`src/rtl/fifo_rblock_if.sv`:
```
// fifo_rblock_if: consumer-side output handshake of the FIFO read block.
// dout/dvalid flow to the consumer, dready flows back.
interface fifo_rblock_if;
  logic [7:0] dout;
  logic       dvalid;
  logic       dready;

  modport master (
    output dout,
    output dvalid,
    input  dready
  );

  modport slave (
    input  dout,
    input  dvalid,
    output dready
  );
endinterface

```
`src/rtl/fifo_rblock.sv`:
```
// fifo_rblock: read-side control of the async FIFO (rclk domain).
// Syncs the write pointer, tracks empty/count, feeds a 1-entry FWFT stage.
module fifo_rblock #(
  parameter int ADDR_W = 23
) (
  input  logic              rclk,
  input  logic              rrst,
  input  logic [ADDR_W:0]   wptr_gray,
  input  logic [7:0]        mem_rdata,
  output logic [ADDR_W-1:0] raddr,
  output logic [ADDR_W:0]   rptr_gray,
  output logic              rempty,
  output logic [ADDR_W:0]   rcount,
  fifo_rblock_if.master     rd
);

  localparam int PW = ADDR_W + 1;

  function automatic logic [PW-1:0] gray2bin(input logic [PW-1:0] g);
    logic [PW-1:0] b;
    b[PW-1] = g[PW-1];
    for (int i = PW - 2; i >= 0; i--) begin
      b[i] = b[i+1] ^ g[i];
    end
    return b;
  endfunction

  function automatic logic [PW-1:0] bin2gray(input logic [PW-1:0] b);
    return b ^ (b >> 1);
  endfunction

  logic [PW-1:0] wq1_q, wq2_q;
  logic [PW-1:0] rbin_q, rbin_d;
  logic [PW-1:0] rgray_q, rgray_d;
  logic          rempty_q, rempty_d;
  logic [7:0]    dout_q, dout_d;
  logic          dvalid_q, dvalid_d;
  logic [PW-1:0] wbin_s;
  logic          pop;

  // Two-flop synchronizer for the Gray write pointer.
  always_ff @(posedge rclk) begin
    if (rrst) begin
      wq1_q <= '0;
      wq2_q <= '0;
    end else begin
      wq1_q <= wptr_gray;
      wq2_q <= wq1_q;
    end
  end

  // Pop whenever memory has a word and the output slot is free or draining.
  always_comb begin
    pop      = ~rempty_q & (~dvalid_q | rd.dready);
    rbin_d   = rbin_q;
    dout_d   = dout_q;
    dvalid_d = dvalid_q;
    if (pop) begin
      rbin_d   = rbin_q + PW'(1);
      dout_d   = mem_rdata;
      dvalid_d = 1'b1;
    end else if (dvalid_q & rd.dready) begin
      dvalid_d = 1'b0;
    end
    rgray_d  = bin2gray(rbin_d);
    rempty_d = (rgray_d == wq2_q);
  end

  // Read pointer, empty flag and output stage registers.
  always_ff @(posedge rclk) begin
    if (rrst) begin
      rbin_q   <= '0;
      rgray_q  <= '0;
      rempty_q <= 1'b1;
      dout_q   <= 8'h00;
      dvalid_q <= 1'b0;
    end else begin
      rbin_q   <= rbin_d;
      rgray_q  <= rgray_d;
      rempty_q <= rempty_d;
      dout_q   <= dout_d;
      dvalid_q <= dvalid_d;
    end
  end

  // Occupancy as seen through the synchronizer; modulo pointer width.
  always_comb begin
    wbin_s = gray2bin(wq2_q);
    rcount = wbin_s - rbin_q;
  end

  assign raddr     = rbin_q[ADDR_W-1:0];
  assign rptr_gray = rgray_q;
  assign rempty    = rempty_q;
  assign rd.dout   = dout_q;
  assign rd.dvalid = dvalid_q;

endmodule
```
`src/flat_wrapper.sv`:
```
// flat-port wrapper written by rule: the top's interface ports become plain ports
module fifo_rblock_flat 
#(
  parameter int ADDR_W = 23
)
  (rclk, rrst, wptr_gray, mem_rdata, raddr, rptr_gray, rempty, rcount, rd_dout, rd_dvalid, rd_dready);
  fifo_rblock_if rd_i ();
  input  logic rclk;
  input  logic rrst;
  input  logic [ADDR_W:0] wptr_gray;
  input  logic [7:0] mem_rdata;
  output logic [ADDR_W-1:0] raddr;
  output logic [ADDR_W:0] rptr_gray;
  output logic rempty;
  output logic [ADDR_W:0] rcount;
  output wire logic [$bits(rd_i.dout)-1:0] rd_dout;
  output wire logic [$bits(rd_i.dvalid)-1:0] rd_dvalid;
  input wire logic [$bits(rd_i.dready)-1:0] rd_dready;
  assign rd_dout = rd_i.dout;
  assign rd_dvalid = rd_i.dvalid;
  assign rd_i.dready = rd_dready;
  fifo_rblock #(.ADDR_W(ADDR_W)) u_core (.rclk(rclk), .rrst(rrst), .wptr_gray(wptr_gray), .mem_rdata(mem_rdata), .raddr(raddr), .rptr_gray(rptr_gray), .rempty(rempty), .rcount(rcount), .rd(rd_i));
endmodule
```
`config.mk`:
```
export PLATFORM = asap7
export DESIGN_NAME = fifo_rblock_flat
export DESIGN_NICKNAME = d
export VERILOG_FILES = /design/src/rtl/fifo_rblock_if.sv /design/src/rtl/fifo_rblock.sv /design/src/flat_wrapper.sv
export SDC_FILE = /design/constraint.sdc
export NUM_CORES = 1
export LEC_CHECK = 0
export BUFFER_PORTS_ARGS = -buffer_cell BUFx3_ASAP7_75t_R
export CELL_PAD_IN_SITES_DETAIL_PLACEMENT = 1
export CELL_PAD_IN_SITES_GLOBAL_PLACEMENT = 1
export CORE_ASPECT_RATIO = 1.2
export CORE_MARGIN = 3
export CORE_UTILIZATION = 41
export CORNER = TC
export DETAILED_ROUTE_END_ITERATION = 7
export PLACE_DENSITY_LB_ADDON = 0.1
export SETUP_SLACK_MARGIN = 40.0
export SLEW_MARGIN = 20
export SYNTH_ARGS = -nofsm -noshare
export SYNTH_HDL_FRONTEND = slang
export SYNTH_SLANG_ARGS = --single-unit
```
`constraint.sdc`:
```
# times in ps, capacitances in fF
create_clock -name rclk -period 810 [get_ports rclk]
set_input_delay 40.5 -clock rclk [delete_from_list [all_inputs] [get_ports rclk]]
set_output_delay 40.5 -clock rclk [all_outputs]
set_load 2 [all_outputs]
```
==> results.json <==
{
  "clock_path_buffers": 2,
  "crit_chain": "XNOR2x2 > XNOR2x2 > XNOR2x2 > XNOR2x2 > XNOR2x2 > XOR2x2 > XNOR2x2 > NAND2x1 > FAx1 > AND2x2 > MAJx2 > AOI21x1 > AO221x2 > AO211x2 > AO21x2 > NAND2x1 > OA211x2 > BUFx3",
  "core_area_um2": 269,
  "cts_tree": "built",
  "use_m2_pct": 13.3,
  "comb_power_share_pct": 59.9,
  "gr-total-overflow": 0,
  "r2r_start": "u_core.rbin_q[2]",
  "p_int_uw": 408,
  "root_buffer": "BUFx4",
  "synth-seq-cells": 105,
  "path_class": "reg -> out",
  "seqPwrFrac_pct": 25.1,
  "fin_nets": 1084,
  "p_sw_uw": 235,
  "vias": 7963,
  "synth_top_flop_cell": "DFFHQNx1",
  "cp_num_buf_inv": 1,
  "arrival_ps": 707,
  "drc": 0,
  "yosys.cell_types.count": 43,
  "use_m3_pct": 12.6,
  "ff_latch_area_um2": 30.7,
  "cellPowerDensity_nw_per_um2": 4870,
  "fin_ws_ps": 62.7,
  "die_area_um2": 514,
  "max-vdd-ir-drop_v": 0.00161,
  "ioPinCount": 116,
  "die_h_um": 24.2,
  "wire_per_inst_um": 2.33,
  "ant_nets": 0,
  "drt_iter0_drc": 126,
  "die_x_um": 21.2,
  "wl_m4_um": 268,
  "port_buffers": 115,
  "cp_max_fo": 9,
  "drt_wl_total_um": 2750,
  "syn_inst": 892,
  "area_growth_pct": 16.2,
  "grt_first_pass_wirelength_um": 4180,
  "critPathLaunchType": "register",
  "nFillCells": 1882,
  "max_slew.worst_pin.slew_ps": 185,
  "timing.critical_path.mode_cell": "XNOR2x2",
  "slew-limit-headroom_pct": 42.0,
  "synth_nets": 928,
  "tns_ps": 0,
  "routabilityCongestion": 0.561,
  "drv_slew": 0,
  "rsz0062_at_grt": "false",
  "netlist_area_um2": 114,
  "min_from": "mem_rdata[7]",
  "antenna_cells": 0,
  "p_leak_uw": 0.122,
  "fin_skew_ps": 5.12,
  "via_per_inst": 6.73,
  "seq_area_frac_synth_pct": 27.0,
  "hp-class": "in -> reg",
  "syn_area_per_cell_um2": 0.127,
  "critical_path.startpoint": "u_core.wq2_q[6]",
  "outcome": "finished clean",
  "min_period_ps": 747,
  "grt_pass1_vias": 7484,
  "firstDrtPassIters": 4,
  "setup_viol": 0,
  "period_share_pct": 92.3,
  "netSwitchingFraction_pct": 36.5,
  "busiest_layer": "M2",
  "multi_input_area_um2": 75.1,
  "floorplan.initialDensity_pct": 42.2,
  "use_m4_pct": 3.25,
  "drive_above_1_share_pct": 50.5,
  "h-tree-depth": 3,
  "track_usage_pct": 6.35,
  "yosysWarnings": 1,
  "numClockSinks": 105,
  "p_clk_share_pct": 15.0,
  "synthArstFlopShare_pct": 0,
  "clk-insertion-delay-late_ps": 70,
  "fin_util_pct": 49.0,
  "num_rows": 66,
  "numCtsBuffers": 9,
  "dr_wl_m3_um": 1300,
  "critical-path-top-delay-family": "XOR/XNOR gates",
  "max_freq_mhz": 1340,
  "power_uw": 643,
  "drt-m2-wl_um": 1090,
  "hold_viol_final": 0,
  "place_hpwl_um": 2170,
  "max_stage_delay_ps": 63,
  "required_ps": 770,
  "dp_slack_ps": 55.2,
  "clkSlewWorstSetupHoldPaths_ps": 32,
  "cp_slowest_cell": "DFFHQNx2",
  "maxCapViolations": 0,
  "cp-end-kind": "output pin",
  "grt_max_degree": 45
}
-- power by group through the flow --
stage | sequential, uW | combinational [uW] | clock, uW
after floorplan | 167 | 289 | 0
after global placement | 169 | 373 | 0
after detailed placement | 169 | 373 | 0
after CTS | 162 | 385 | 99.1
after global routing | 162 | 406 | 104
final | 162 | 385 | 96.1
-- layout make-up --
cell class / instances / area share (%)
clock buffer: 13 / 1.33
clock inverter: 2 / 0.155
inverter: 82 / 2.73
multi-input combinational: 649 / 56.9
sequential: 105 / 23.3
tap: 132 / 2.92
timing repair buffer: 201 / 12.7
-- routing by layer --
metal	part of all wire (%)	up-vias
M7	0	-
M6	0	0
M5	3.3	0
M4	9.7	72
M3	47	302
M2	40	4320
M1	-	3269
-- metrics by stage --
stage                     hold WS, ps  cell area (um^2)  cells
after floorplan                  46.5               114    892
after global placement           49.0               124   1088
after detailed placement         49.3               124   1088
after CTS                        9.00               131   1176
after global routing             6.46               132   1184
final                            13.4               132   1184
-- repair_timing --
item | 4_1_cts | 5_1_grt
setup buffers | 16 | 8
hold endpoints to repair | 33 | 0
resized for setup | 8 | 1
endpoints found under the setup margin | 8 | 4
pin swaps | 7 | 4
hold buffers | 57 | 0
-- logic make-up (layout without fill, tap and decap cells) --
family,after synthesis,after routing,synth area share [%]
AOI/OAI and AO/OA,163,163,17.0
xor gates and xnor gates,159,159,22.5
adders and majority gates,5,5,0.642
buffers and inverters,138,298,6.94
DFF,105,105,27.0
and+or+nand+nor,322,322,25.9
-- tightest hold or removal path: stages --
cell and delay, ps:
BUFx2 15, BUFx3 16, OA211x2 29
-- Yosys cell counts, types with 8 or more instances --
master | n | share of area, %
OA211x2 | 26 | 2.7
OA21x2 | 27 | 2.4
NAND2x1 | 47 | 3.6
AND4x1 | 20 | 1.8
AND2x2 | 66 | 5.1
XNOR2x2 | 139 | 20
INVx1 | 82 | 3.2
AND3x1 | 45 | 3.5
BUFx3 | 10 | 0.77
OAI21x1 | 20 | 2.1
AO21x1 | 38 | 2.9
BUFx2 | 45 | 2.9
NOR2x1 | 75 | 5.8
OR3x1 | 25 | 1.9
AO22x1 | 13 | 1.5
OR2x2 | 10 | 0.77
OR4x1 | 18 | 1.6
XOR2x2 | 16 | 2.3
AOI21x1 | 8 | 0.82
DFFHQNx1 | 105 | 27
-- worst paths after layout --
check                           slack [ps]                 to  depth (start not counted)
worst max-delay path                    63         rcount[20]                         18
worst min-delay path                    13  u_core.rd.dout[7]                          3
worst max register to register         202      u_core.rempty                         12
worst min register to register          44   u_core.wq2_q[21]                          1
-- placed cells by master (no fill, tap or decap), types with 3 or more instances in the layout --
cell	count
OA31x2	3
OR4x1	18
AO22x1	13
BUFx2	58
MAJx2	4
INVx1	81
DFFHQNx2	7
OR2x2	10
BUFx3	144
XOR2x2	16
AOI21x1	8
AO211x2	5
AO21x1	37
NOR2x1	75
XNOR2x1	4
XNOR2x2	139
BUFx4	9
NAND2x1	47
OA22x2	3
AND4x1	20
AND2x2	66
OAI21x1	20
OA211x2	26
AND5x1	3
OR5x1	5
OR3x1	25
AOI22x1	3
AND3x1	45
NOR3x1	3
OA21x2	27
OAI22x1	3
AO221x1	6
DFFHQNx1	98
-- registers in the layout, summed over array words and instances, names as in the netlist --
signal and cells:
u_core.wq2_q 24, u_core.rd.dvalid 1, u_core.rbin_q 23, u_core.wq1_q 24
u_core.rempty 1, u_core.rd.dout 8, u_core.rptr_gray 24
Power figures use the tool's default switching activity.
